==> src/rtl/board_mem_arbiter.sv <==
// Arbiter and select sequencer for the shared board memory port (init/vali/flip/vga).
// Latency: request to grant is 1 cycle. Grants are never preempted. A starved VGA reader is promoted.
module board_mem_arbiter #(
    parameter int VGA_MAX_WAIT = 32,
    parameter int WAIT_W       = 6
) (
    input  logic clk,
    input  logic reset,
    input  logic req_init,
    input  logic req_vali,
    input  logic req_flip,
    input  logic req_vga,
    output logic gnt_init,
    output logic gnt_vali,
    output logic gnt_flip,
    output logic gnt_vga,
    output logic init_ctrl,
    output logic vali_ctrl,
    output logic flip_ctrl,
    output logic vga_ctrl,
    output logic busy,
    output logic vga_promoted
);

    typedef enum logic {IDLE, OWNED} state_t;

    // Vector bit order everywhere: [3]=init [2]=vali [1]=flip [0]=vga
    localparam logic [3:0] SEL_INIT = 4'b1000;
    localparam logic [3:0] SEL_VALI = 4'b0100;
    localparam logic [3:0] SEL_FLIP = 4'b0010;
    localparam logic [3:0] SEL_VGA  = 4'b0001;
    localparam logic [WAIT_W-1:0] MAX_WAIT = WAIT_W'(VGA_MAX_WAIT);

    state_t            state, state_next;
    logic [3:0]        req, gnt, gnt_next, ctrl, ctrl_next, winner;
    logic [WAIT_W-1:0] wait_cnt;
    logic              rearb;

    assign req = {req_init, req_vali, req_flip, req_vga};

    always_comb begin
        winner = '0;
        if (req_init)                    winner = SEL_INIT;
        else if (vga_promoted && req_vga) winner = SEL_VGA;
        else if (req_flip)               winner = SEL_FLIP;
        else if (req_vali)               winner = SEL_VALI;
        else if (req_vga)                winner = SEL_VGA;
    end

    // Re-arbitrate only when idle or when the current owner has let go.
    assign rearb = (state == IDLE) || ((gnt & req) == 4'b0000);

    always_comb begin
        state_next = state;
        gnt_next   = gnt;
        ctrl_next  = ctrl;
        if (rearb) begin
            if (winner != 4'b0000) begin
                state_next = OWNED;
                gnt_next   = winner;
                ctrl_next  = winner;
            end else begin
                state_next = IDLE;
                gnt_next   = '0;
            end
        end
    end

    always_ff @(posedge clk) begin
        if (reset) begin
            state <= IDLE;
            gnt   <= '0;
            ctrl  <= SEL_INIT;
            busy  <= 1'b0;
        end else begin
            state <= state_next;
            gnt   <= gnt_next;
            ctrl  <= ctrl_next;
            busy  <= (gnt_next != 4'b0000);
        end
    end

    // Wait counter sees the pre-edge grant; promotion lags the counter by one cycle.
    always_ff @(posedge clk) begin
        if (reset) begin
            wait_cnt     <= '0;
            vga_promoted <= 1'b0;
        end else begin
            if (!req_vga || gnt[0] || gnt_next[0])
                wait_cnt <= '0;
            else if (wait_cnt != {WAIT_W{1'b1}})
                wait_cnt <= wait_cnt + 1'b1;
            vga_promoted <= (wait_cnt >= MAX_WAIT);
        end
    end

    assign {gnt_init, gnt_vali, gnt_flip, gnt_vga}     = gnt;
    assign {init_ctrl, vali_ctrl, flip_ctrl, vga_ctrl} = ctrl;

endmodule

==> config.mk <==
export PLATFORM = asap7
export DESIGN_NAME = board_mem_arbiter
export DESIGN_NICKNAME = d
export VERILOG_FILES = /design/src/rtl/board_mem_arbiter.sv
export SDC_FILE = /design/constraint.sdc
export NUM_CORES = 1
export LEC_CHECK = 0
export CAP_MARGIN = 30
export CELL_PAD_IN_SITES_DETAIL_PLACEMENT = 0
export CELL_PAD_IN_SITES_GLOBAL_PLACEMENT = 1
export CORE_MARGIN = 1.5
export CORE_UTILIZATION = 45
export CORNER = BC
export DETAILED_ROUTE_END_ITERATION = 10
export DONT_BUFFER_PORTS = 1
export GPL_ROUTABILITY_DRIVEN = 0
export PLACE_DENSITY = 0.83
export SLEW_MARGIN = 20
export SYNTH_ARGS = -nofsm -noshare
export SYNTH_HDL_FRONTEND = slang
export SYNTH_SLANG_ARGS = --single-unit
==> constraint.sdc <==
# times in ps, capacitances in fF
create_clock -name clk -period 431 [get_ports clk]
set_input_delay 64.65 -clock clk [delete_from_list [all_inputs] [get_ports clk]]
set_output_delay 64.65 -clock clk [all_outputs]
set_load 0.5 [all_outputs]
After elaboration in Yosys (flattened, before gate mapping)

Index checks and enable logic that the tools add are counted.

Equality and inequality tests: 1
Reductions and logical operators: 10
Bitwise logic cells: 2
Multiply operators: 0
Add/subtract/negate cells: 1
$lt $le $gt $ge: 1
Divide/modulo/power cells: 0
Shifts and indexed selects: 0
Mux-type cells: 8

Operators by type and width:

| cell                  | count |
|---|---|
| $mux W4               | 3 |
| $mux W3               | 3 |
| $reduce_bool A4 Y1    | 2 |
| $add A6 B1 Y6 const B | 1 |
| $ge A6 B6 Y1 const B  | 1 |
| $ne A6 B6 Y1 const B  | 1 |
| $and A4 B4 Y4         | 1 |
| $logic_not A4 Y1      | 1 |
| $logic_or A1 B1 Y1    | 3 |
| $mux W1               | 2 |
| $reduce_and A2 Y1     | 1 |
| $reduce_or A2 Y1      | 1 |
| $logic_and A1 B1 Y1   | 1 |
| $logic_not A1 Y1      | 1 |
| $not A1 Y1            | 1 |

Word-level logic and storage cells: 29
Bits in read-only memories: 0
Memories: 0
Input bits: 6
Register bits after elaboration: 17
Bits in latches: 0
RAM bits: 0

Logic depth before layout (Yosys ltp)

Gate-level depths: netlist of run 1.

Depth in word-level cells: 10
Gate-level depth with buffers: 6
Depth with buffers taken out: 5

Worst setup path after synthesis of run 1

OpenSTA, ideal clock, no wires.

Kind: reg2reg
Start point: register wait_cnt[0]
End point: register wait_cnt[1]
Path buffers: 0
Path slack: 271.8 ps
Setup time: 15.2 ps
Clock period less this slack: 159.2 ps
Required time: 415.8 ps
Cell stages (with the launch flop): 6
Data arrival time: 144.0 ps
Cells stage by stage: DFFHQNx1 > OR3x2 > OR2x6 > NOR3x2 > OR3x1 > AND3x2

Word-level cells in the longest chain between the ends: 1
Elaborated cells on any way between the ends: 2

RTL lines:

| item                                                 | RTL line | source |
|---|---|---|
| start: declaration                                   | 36       | `logic [WAIT_W-1:0] wait_cnt;` |
| start signal: assignment                             | 92       | `wait_cnt <= wait_cnt + 1'b1;` |
| $add A6 B1 Y6 / $ne A6 B6 Y1 (equally long branches) | 92, 91   |  |

Parallel ways exist; a longest one is shown, timed or not.
A chain may end at the register's enable or synchronous reset.

Final worst setup path of run 1

Start point: register gnt[0]
End point: register wait_cnt[2]

Word-level cells in the longest chain between the ends: 6
Elaborated cells on any way between the ends: 7

RTL lines:

| item                                | RTL line | source |
|---|---|---|
| start: declaration                  | 35       | `logic [3:0] req, gnt, gnt_next, ctrl, ctrl_next, winner;` |
| start signal: assignment            | 77       | `gnt <= gnt_next;` |
| $and A4 B4 Y4                       | 51       | `assign rearb = (state == IDLE) \|\| ((gnt & req) == 4'b0000);` |
| $logic_not A4 Y1                    | 51       |  |
| $logic_or A1 B1 Y1                  | 51       |  |
| $mux W4                             | 57       | `if (rearb) begin` |
| $logic_or A1 B1 Y1 *                | 89       | `if (!req_vga \|\| gnt[0] \|\| gnt_next[0])` |
| $reduce_or A2 Y1 (no source line) * | --       |  |

Mark *: on every way between the ends. The rest lies on a longest branch, timed or not.

==> summary by stage, run 1 <==
Timing
For the final routed database, the setup TNS stands at 0 ps. Of the available clock period, the critical path in the final layout requires 0.379. The number of max-slew violations in the final report is 0.

The minimum clock period after layout is 163 ps. The top achievable clock speed is 6120 MHz. At the pin with the least slew margin, the transition time is 54.1 ps. The post-route clock skew is 2.28 ps. The worst-case headroom to the max-slew limit is 0.831. Setup violations remaining at the end of the flow were counted as 0. The final number of hold-violating endpoints is 0. Setup repair after global routing left no endpoint under its margin.

CTS
TritonCTS built the clock tree. The number of buffers added for setup after CTS is 0. The maximum buffer depth of the clock tree is 2. CTS built an H-tree with a depth of 1. CTS saw 17 sinks. The root buffer cell chosen for the clock tree is BUFx2_ASAP7_75t_R. At the later pin of the worst-skew pair, clock insertion delay measures 33 ps.

Buffers inserted to repair hold after CTS numbered 0. The number of buffers added by the clock tree synthesis step is 3. The number of resized instances in the post-cts repair step is 0. The clock-pin slew on the worst setup and hold paths is 22 ps.

Power and ir drop
The power density of the placed cells is 9230 nW/um2. For this design the static power due to leakage is 7.18 nW. IR analysis of the VDD net gives a maximum drop of 0.00275 V.

Final layout
The total non-filler cell area in the finished layout is 12.6 um2. The number of antenna diodes is 0. The total number of nets in the final design is 91. The area growth from synthesis to final layout is 12.1%.

Of the cells placed in the final design, the portion with a size suffix greater than 1 is 0.357.

Synth
Counting distinct cell types in the post-synthesis netlist gives 26. The flip-flop and latch count after synthesis is 17. The number of synthesis warnings is 1. Sorting the synthesized cells by area gives the leading types as DFFHQNx1_ASAP7_75t_R, OA21x2_ASAP7_75t_R, INVx1_ASAP7_75t_R, AOI21x1_ASAP7_75t_R, NAND2x1_ASAP7_75t_R. The gate count of the mapped netlist is 81. Of the synthesized area, sequential elements account for 0.441. The top-area cell type share of the netlist area is 0.441.

A synthesized cell averages 0.139 um2. The post-synth net total is 87. The library cell with the largest summed area after synthesis is DFFHQNx1_ASAP7_75t_R.

The summed instance area of the synthesized netlist is 11.2 um2.

GRT
In the global route stage, M3 resource usage came out at 0.0500. Entering global routing, the biggest net connects 15 pins. The global-route usage over all layers is 0.0333. The remaining global-route overflow is 0. In the global route stage, M4 resource usage came out at 0.0279. The routing usage on M2 is 0.0687. The via count of the first global-routing pass was 628. The layer flagged by global routing as most heavily used is M2. The first global-routing pass estimated 278 um of wire.

Floorplan
The floorplan step defined a die boundary enclosing 64.0 um2. The initial utilization of the core area, before any placement, comes to 0.466. The number of core rows is 18.

The die span in y is 8.00 um. The total area inside the core boundary comes to 24.1 um2. For this design the top-level I/O count stands at 16. Measured along the x axis, the die boundary spans 8.00 um.

Placed design
Detailed placement finished with a half-perimeter wire length of 135 um. The placed instances occupy a cell area of 12.1 um2. During placement, the flow inserted port buffers numbering 0.

Worst setup path
The worst setup path startpoint is gnt[0]. The most critical setup path has its endpoint at wait_cnt[2]. The type of destination of the critical path is a flip-flop.

For this run, the slowest stage of the critical path takes 45 ps. The worst register-to-register path has a depth of 5. The worst flop-to-flop path startpoint is gnt[0].

Along the worst path, the maximum fanout reaches 14. The cell with the biggest individual delay on the critical path is DFFHQNx1_ASAP7_75t_R. The data arrival time at the worst-slack endpoint is 199 ps.

The kind of start point of the critical path is a flip-flop. The start-to-end type of the worst setup path is flip-flop to flip-flop. The data required time of the worst path is 466 ps. The worst-case register-to-register setup slack is 268 ps. The signal on the critical path passes through INVx2, AOI22x1, AO21x2, AOI21x1, OA211x2.

The worst register-to-register path ends at wait_cnt[2].

Route
After detailed routing, the total wire length is 164 um. The detailed router placed 667 vias in this run. Dividing the detail-routed wire length by the instance count gives 1.37 um. The DRC violation total after the first TritonRoute iteration is 13. The post-detailed-route count of antenna-violating nets is 0. The DRC violation count after routing is 0. For this run, the detailed router's first-pass iteration total came to 2. The per-cell via count in the routed design is 5.56.

Worst hold path
The launch point of the worst hold path is reset. The worst min-delay path class is input port to flip-flop.

Run status
The run finished with clean final reports.

Run
The tool flagged a number of max-cap violations equal to 0.
-- stage by stage --
stage | hold WS (ps) | utilization | std cells | power, mW | setup WS, ps
CTS | 21.9 | 0.522 | 120 | 0.117 | 267
global route | 20.2 | 0.522 | 120 | 0.120 | 259
floorplan | 43.8 | - | 81 | 0.0739 | 272
global placement | 45.2 | 0.503 | 116 | 0.0743 | 250
finish | 22.0 | 0.522 | 120 | 0.116 | 268
detailed placement | 45.1 | 0.503 | 116 | 0.0743 | 248
-- logic make-up (layout without fill, tap and decap cells) --
group | Yosys count | count (layout) | synth area share
buf+inv | 16 | 19 | 0.0765
compound gates | 23 | 23 | 0.232
xor+xnor | 1 | 1 | 0.0143
flops | 17 | 17 | 0.441
simple gates | 24 | 24 | 0.236
-- cell usage in the layout, fill, tap and decap left out, drive strengths merged --
cell type and instances:
AND2 3, AND3 3, AND4 1, AO21 2, AO221 1, AOI21 4, AOI22 2, BUF 4
DFFHQN 17, INV 15, NAND2 4, NAND3 1, NOR2 4, NOR3 1, OA21 8, OA211 3
OAI21 3, OR2 2, OR3 4, OR4 1, XOR2 1
-- synth_stat cells, drive strengths merged --
cell type,n
AND2,3
AND3,3
AND4,1
AO21,2
AO221,1
AOI21,4
AOI22,2
BUF,1
DFFHQN,17
INV,15
NAND2,4
NAND3,1
NOR2,4
NOR3,1
OA21,8
OA211,3
OAI21,3
OR2,2
OR3,4
OR4,1
XOR2,1
-- where the power goes --
part | internal [mW] | switching [mW]
clock network | 0.0251 | 0.0194
registers | 0.0610 | 0.00139
logic | 0.00411 | 0.00523
-- worst min-delay path by stage --
stage | endpoint | cells after the start
after floorplan | ctrl[1] | 2
after global placement | ctrl[1] | 2
after detailed placement | ctrl[1] | 2
after CTS | ctrl[1] | 1
after global routing | ctrl[1] | 1
final | ctrl[1] | 1
-- registers in the layout, summed over array words and instances (netlist names) --
register and count:
ctrl 4, gnt 4, state 1, wait_cnt 6
busy 1, vga_promoted 1
-- layer usage --
| layer | vias up | wire length, um |
|---|---|---|
| M6 | 0 | 0 |
| M5 | 0 | 14 |
| M4 | 17 | 22 |
| M1 | 273 | - |
| M2 | 342 | 62 |
| M7 | - | 0 |
| M3 | 35 | 64 |
-- area by class of cell --
class	count	area (um2)
inverters	15	0.714
flip-flops and latches	17	4.96
well taps	36	1.05
multi-input cells	48	5.42
fillers	129	11.5
clock buffers	4	0.452
-- worst max-delay path: cells and delay by family, from the launching register on --
kind                   cells  cell delay, ps
flip-flops                 1              45
buffers and inverters      1              10
AO/OA/AOI/OAI              4             108
No activity file was read; power rests on OpenSTA's default activity.
==> run 2, diff against run 1 <==
CORE_UTILIZATION = 43   (was 45)
clock period = 150 ps   (was 431 ps; I/O delays follow)
==> run 2 against run 1 <==
Total power grew to 2.6 times the previous value; register-to-register slack lost 260 ps; first-iteration DRC count shrank 100%.
==> summary by stage, run 2 (synthesized netlist as in run 1, its figures left out) <==
Worst setup path
The start-to-end type of the worst setup path is flip-flop to flip-flop. STA classifies the critical path startpoint as a flip-flop. At the worst endpoint, the required time is 175 ps. Counting cells, the worst reg-to-reg path comes to 6. The biggest fanout along the worst timing path is 6. The data arrival time at the worst-slack endpoint is 170 ps. STA classifies the critical path endpoint as a flip-flop.

Final layout
Leaving out fill and tap cells, the most frequent cells in the layout are DFFHQNx1_ASAP7_75t_R, INVx1_ASAP7_75t_R, BUFx3_ASAP7_75t_R. The largest registers in the layout are wait_cnt: 6 flops, ctrl: 4 flops, gnt: 4 flops. The most common library cell in the layout ignoring fill and taps is DFFHQNx1_ASAP7_75t_R.

After the last flow step, the layout net total stands at 104. The register with the most flip-flops in the layout has 6 of them. Once layout is done, the placed cells without fillers occupy 13.6 um2.

Relative to the synthesized area, the layout overhead comes to 20.9%. The number of antenna diodes is 0. Of the cells placed in the final design, the portion with a size suffix greater than 1 is 0.443.

The register name with the most flops is wait_cnt.

CTS
The number of buffers added by the clock tree synthesis step is 3. No sink is reached through more buffers than the 2 on the longest clock path. In this run the clock root is driven by a BUFx2_ASAP7_75t_R. The clock latency reported for the late side of the worst-skew pair is 32 ps.

In this run the number of H-tree levels came out at 1. Clock-pin slew was measured on the worst setup and hold paths at 21 ps. The total clock sinks is 17. TritonCTS built the clock tree.

Run
Max-cap violations in this run came to 0.

GRT
The via count of the first global-routing pass is 715. The M3 routing resource usage after global routing is 0.0718. The routing layer with the top usage in global route is M3. For this run, global-route usage on M4 was measured as 0.0191. The global-route usage over all layers is 0.0349. The first global-routing pass estimated 304 um of wire. The maximum number of pins on one net before global-route repair is 10. Summed over all layers, the global routing overflow is 0. For this run, global-route usage on M2 was measured as 0.0673.

Timing
At the pin with the least slew margin, the transition time is 52.4 ps. For the final routed database, the setup TNS stands at 0 ps. The number of setup violations in the final report is 0. The top achievable clock speed is 6890 MHz. The slack of the critical path is 4.83 ps. The final critical-path share of the clock period is 0.968. The routed design could run at a clock period as short as 145 ps.

The final number of hold-violating endpoints is 0. The number of max-slew violations in the final report is 0. The worst-case headroom to the max-slew limit is 0.836. On the final layout, the worst clock skew is 2.43 ps. Setup repair after global routing left no endpoint under its margin.

Power and ir drop
Summed over all nets, the switching power comes to 0.0737 mW. The power density of the placed cells is 22300 nW/um2. Of the total power, registers draw 0.590. The leakage power summed over all cells is 8.49 nW. The worst-case IR drop observed on VDD is 0.00845 V. The completed layout was analyzed and its total power is 0.303 mW.

The switching part of the total is 0.243. The share of total power dissipated in the clock network is 0.290. The total internal power is 0.229 mW. The share of total power dissipated in combinational logic is 0.120.

Route
Dividing the detail-routed wire length by the instance count gives 1.34 um. The length of routed M3 wiring is 84 um. The total via count in the routed design is 730. For this block, the initial DRC count from the detailed router was 0. In the routed design, unresolved DRC markers number 0. For this block, wires on M2 add up to 69 um.

The detailed-routed wire length on M4 is 17 um. The number of iterations in the first detailed-routing pass is 1. The post-detailed-route count of antenna-violating nets is 0. After detailed routing, the number of vias per cell comes to 5.49. The final wirelength is 178 um.

Worst hold path
The worst hold path passes through 2 cells. The path class of the tightest hold or removal check is input port to flip-flop.

Floorplan
The core region area is 24.7 um2. 16 I/O pins were placed. The width of the chip is 8.11 um. The die covers 65.8 um2. The number of core rows is 18. For this configuration, the core starts out at a cell density of 0.456. The die span in y is 8.11 um.

Placed design
In this run the cell area measured after placement is 13.1 um2. OpenSTA, run right after detailed placement, puts the worst setup slack at 2.87 ps. Detailed placement finished with a half-perimeter wire length of 143 um.

Input and output buffers added on the ports amount to 0.

Run status
The flow ran to the end, and the final reports show no timing, DRC or antenna violations.
[run 2: path summary, 6_finish.rpt]
check,startpoint,end,slack (ps)
setup / recovery,gnt[0],ctrl[1],5
hold / removal,req_vali,ctrl[2],5
setup reg to reg,gnt[0],ctrl[1],5
hold reg to reg,ctrl[1],ctrl[1],47
[run 2: power by group through the flow]
| stage | Sequential (mW) | Combinational, mW | Clock [mW] |
|---|---|---|---|
| final | 0.178 | 0.0364 | 0.0878 |
| after global routing | 0.179 | 0.0383 | 0.0929 |
| after CTS | 0.178 | 0.0367 | 0.0902 |
| after detailed placement | 0.185 | 0.0342 | 0 |
| after global placement | 0.185 | 0.0340 | 0 |
| after floorplan | 0.186 | 0.0266 | 0 |
[run 2: stage by stage]
stage,utilization,hold slack (ps),std cells
floorplan,-,17.2,81
global placement,0.530,17.7,126
detailed placement,0.530,18.0,126
CTS,0.551,4.13,133
global route,0.551,4.10,133
finish,0.551,4.59,133
[run 2: routing by layer]
metal / share of wire / up-vias
M1: - / 299
M2: 0.39 / 387
M3: 0.47 / 33
M4: 0.096 / 11
M5: 0.034 / 0
M6: 0 / 0
M7: 0 / -
[run 2: critical path, cell delays in order (launching register included)]
cell                  delay [ps]
DFFHQNx1_ASAP7_75t_R          45
INVx2_ASAP7_75t_R             10
AOI22x1_ASAP7_75t_R            7
AO21x2_ASAP7_75t_R            27
BUFx3_ASAP7_75t_R             20
AO21x1_ASAP7_75t_R            18
AOI21x1_ASAP7_75t_R            9
[run 2: area by class of cell]
| class | instances | area [um2] |
|---|---|---|
| Fill cell | 133 | 11.1 |
| Multi-Input combinational cell | 48 | 5.42 |
| Sequential cell | 17 | 4.96 |
| Timing Repair Buffer | 13 | 1.15 |
| Tap cell | 36 | 1.05 |
| Inverter | 15 | 0.714 |
| Clock buffer | 4 | 0.292 |
[run 2: timing repair]
action                                 4_1_cts  5_1_grt
setup buffers                                0        0
gates resized for setup                      0        0
endpoints found under the hold margin        4        0
hold buffers                                 3        0
==> run 3, diff against run 2 <==
CORE_UTILIZATION = 45   (was 43)
CTS_BUF_LIST = BUFx8_ASAP7_75t_R   (was unset)
PLACE_DENSITY = 0.85   (was 0.83)
==> run 3 against run 2 <==
Via count fell by 1.5%; die area fell by 2.8%; register-to-register slack barely moved; clock power rose by 73%; global-route usage rose by 0.51 points; utilization rose by 2.0 points; hold slack improved by 1.9 ps; sequential share of layout area fell by 0.54 points; cell area rose by 1.5%; critical endpoint is now wait_cnt[1].
==> summary by stage, run 3 (synthesized netlist as in run 1, its figures left out) <==
GRT
In the global route stage, overall resource usage came out at 0.0400. The remaining global-route overflow is 0. The routing usage on M2 is 0.0788. The via count of the first global-routing pass was 737. The routing layer with the top usage in global route is M3. The M3 routing resource usage after global routing is 0.0802. The first global-routing pass estimated 339 um of wire. Entering global routing, the biggest net connects 11 pins. The fraction of M4 tracks used by global routing is 0.0217.

Timing
The final number of hold-violating endpoints is 0. Across the routed clock network, the largest skew measured is 1.38 ps. In this run the tightest slew margin relative to its limit is 0.836. Setup slack closes at 5.47 ps.

Setup repair after global routing left no endpoint under its margin. The minimum clock period after layout is 145 ps. Setup violations remaining at the end of the flow were counted as 0.

The top achievable clock speed is 6920 MHz. The number of max-slew violations in the final report is 0. The final critical-path share of the clock period is 0.964. The measured slew at the worst slew-check pin is 52.5 ps.

CTS
The number of buffers added for setup after CTS is 0. The H-tree level count is 1. The CTS tree is built. The CTS root buffer is BUFx8_ASAP7_75t_R. The total clock sinks is 17.

The clock reaches the later pin of the worst-skew pair after 33 ps. Counting the buffers created by CTS gives 3. After clock tree synthesis, the clock-pin slew on the worst setup and hold paths is 11 ps. The maximum buffer depth of the clock tree is 2.

Final layout
In the layout the commonest cells are DFFHQNx1_ASAP7_75t_R, INVx1_ASAP7_75t_R, OA21x2_ASAP7_75t_R, BUFx3_ASAP7_75t_R, INVx2_ASAP7_75t_R. The share of layout cells above drive strength 1 is 0.438. The number of antenna diodes is 0. In the final layout, the registers with the most flip-flops are wait_cnt: 6 flops, ctrl: 4 flops, gnt: 4 flops. The library cell used most frequently in the layout, excluding fill and tap cells, is DFFHQNx1_ASAP7_75t_R. The total number of nets in the final design is 103. The filler cells instantiated in the layout total 123. The register name with the most flops is wait_cnt. The flip-flop count of the largest register, all copies and words added is 6. After routing the design area is 13.8 um2.

Relative to the synthesized area, the layout overhead comes to 22.7%.

Route
Before antenna repair, the detailed router went through 2 iterations. For this block, the routed nets add up to 192 um of wire. The routed length per instance is 1.45 um. In this run the remaining antenna-violating nets after routing total 0.

In this run, the number of DRC markers left after iteration 0 of detailed routing was 16. Using the TritonRoute via totals, the vias-per-cell ratio works out to 5.45. The DRC violation count after routing is 0. Summing over every cut layer, the via total after detailed routing is 719.

Power and ir drop
IR analysis of the VDD net gives a maximum drop of 0.0119 V. The analysis attributes to cell leakage a power of 8.66 nW. Dividing total power by cell area gives a power density of 26700 nW/um2. Summing internal, switching and leakage power gives 0.368 mW.

Floorplan
From left edge to right edge, the die measures 8.00 um. The die covers 64.0 um2. In this run the count of I/O pins placed on the die edge is 16.

The core region area is 24.1 um2. The initial utilization of the core area, before any placement, comes to 0.466. The number of core rows is 18. Measured along the y axis, the die boundary spans 8.00 um.

Worst setup path
The cell with the biggest individual delay on the critical path is DFFHQNx1_ASAP7_75t_R. Traced cell by cell, the critical path runs through OR3x2, OR2x6, NOR3x2, OR3x1, AND3x2. Together, buffers and inverters on the worst path number 0. The data arrival time at the worst-slack endpoint is 170 ps. The start-to-end type of the worst setup path is flip-flop to flip-flop. The endpoint of the worst-slack reg-to-reg timing path is wait_cnt[1]. In this run the worst path has a maximum fanout of 4. Among cell families on the critical path, the largest total delay comes from simple AND/OR/NAND/NOR gates. The logic depth of the worst register-to-register path is 5.

The most critical setup path has its startpoint at wait_cnt[2]. In this run the critical register-to-register path is launched from wait_cnt[2]. The worst setup path is launched from a flip-flop. The type of destination of the critical path is a flip-flop.

At the worst endpoint, the required time is 176 ps. Across all register-to-register paths, the minimum setup slack is 5 ps. For this run, the slowest stage of the critical path takes 42 ps.

Placed design
Input and output buffers added on the ports amount to 0. OpenSTA, run right after detailed placement, puts the worst setup slack at 2.15 ps. The HPWL after detailed placement is 158 um. The cell area reported after detailed placement is 13.0 um2.

Worst hold path
Along the worst hold path, the cell count comes to 2. The path class of the tightest hold or removal check is input port to flip-flop. The endpoint with the worst hold slack is ctrl[3]. In this run the most critical hold path is launched from req_init.

Run status
The run finished with clean final reports.

Run
Max-cap violations in this run came to 0.
run 3: cell count changes in the layout (fill, tap and decap cells not counted):
cell and change:
BUFx3_ASAP7_75t_R -1, BUFx2_ASAP7_75t_R -4, INVx2_ASAP7_75t_R +1, BUFx8_ASAP7_75t_R +3
run 3: layer usage:
layer	vias up	wire length [um]
M5	0	6
M7	-	0
M2	384	72
M6	0	0
M3	28	93
M4	10	20
M1	297	-
run 3: worst max path at each step:
stage,endpoint,depth (start not counted)
final,wait_cnt[1],5
after global routing,wait_cnt[1],5
after CTS,wait_cnt[1],5
after detailed placement,wait_cnt[1],5
after global placement,wait_cnt[1],5
after floorplan,wait_cnt[1],5
run 3: final cells by class:
cell class	instances	area (um2)	area share
Multi-Input combinational cell	48	5.42	0.393
Sequential cell	17	4.96	0.359
Timing Repair Buffer	12	1.06	0.0772
Tap cell	36	1.05	0.0761
Inverter	15	0.714	0.0518
Clock buffer	3	0.525	0.0381
Clock inverter	1	0.0583	0.00423
run 3: where the power goes:
group	internal, mW	switching [mW]	leakage [nW]	total, mW
clock network	0.0927	0.0591	0.489	0.152
logic	0.0175	0.0186	5.44	0.0360
registers	0.177	0.00307	2.74	0.180
run 3: repair_timing:
item	in CTS	in global routing
setup endpoints to repair	0	0
hold buffers	3	0
gates resized for setup	0	0
hold endpoints to repair	4	0
run 3: stage by stage:
step	setup TNS, ps	cells	utilization	hold slack [ps]
2_1_floorplan	-6.57	81	-	17.2
3_3_place_gp	0	125	0.538	18.0
5_1_grt	0	132	0.571	6.72
3_5_place_dp	0	125	0.538	18.0
6_report	0	132	0.571	6.50
4_1_cts	0	132	0.571	6.42
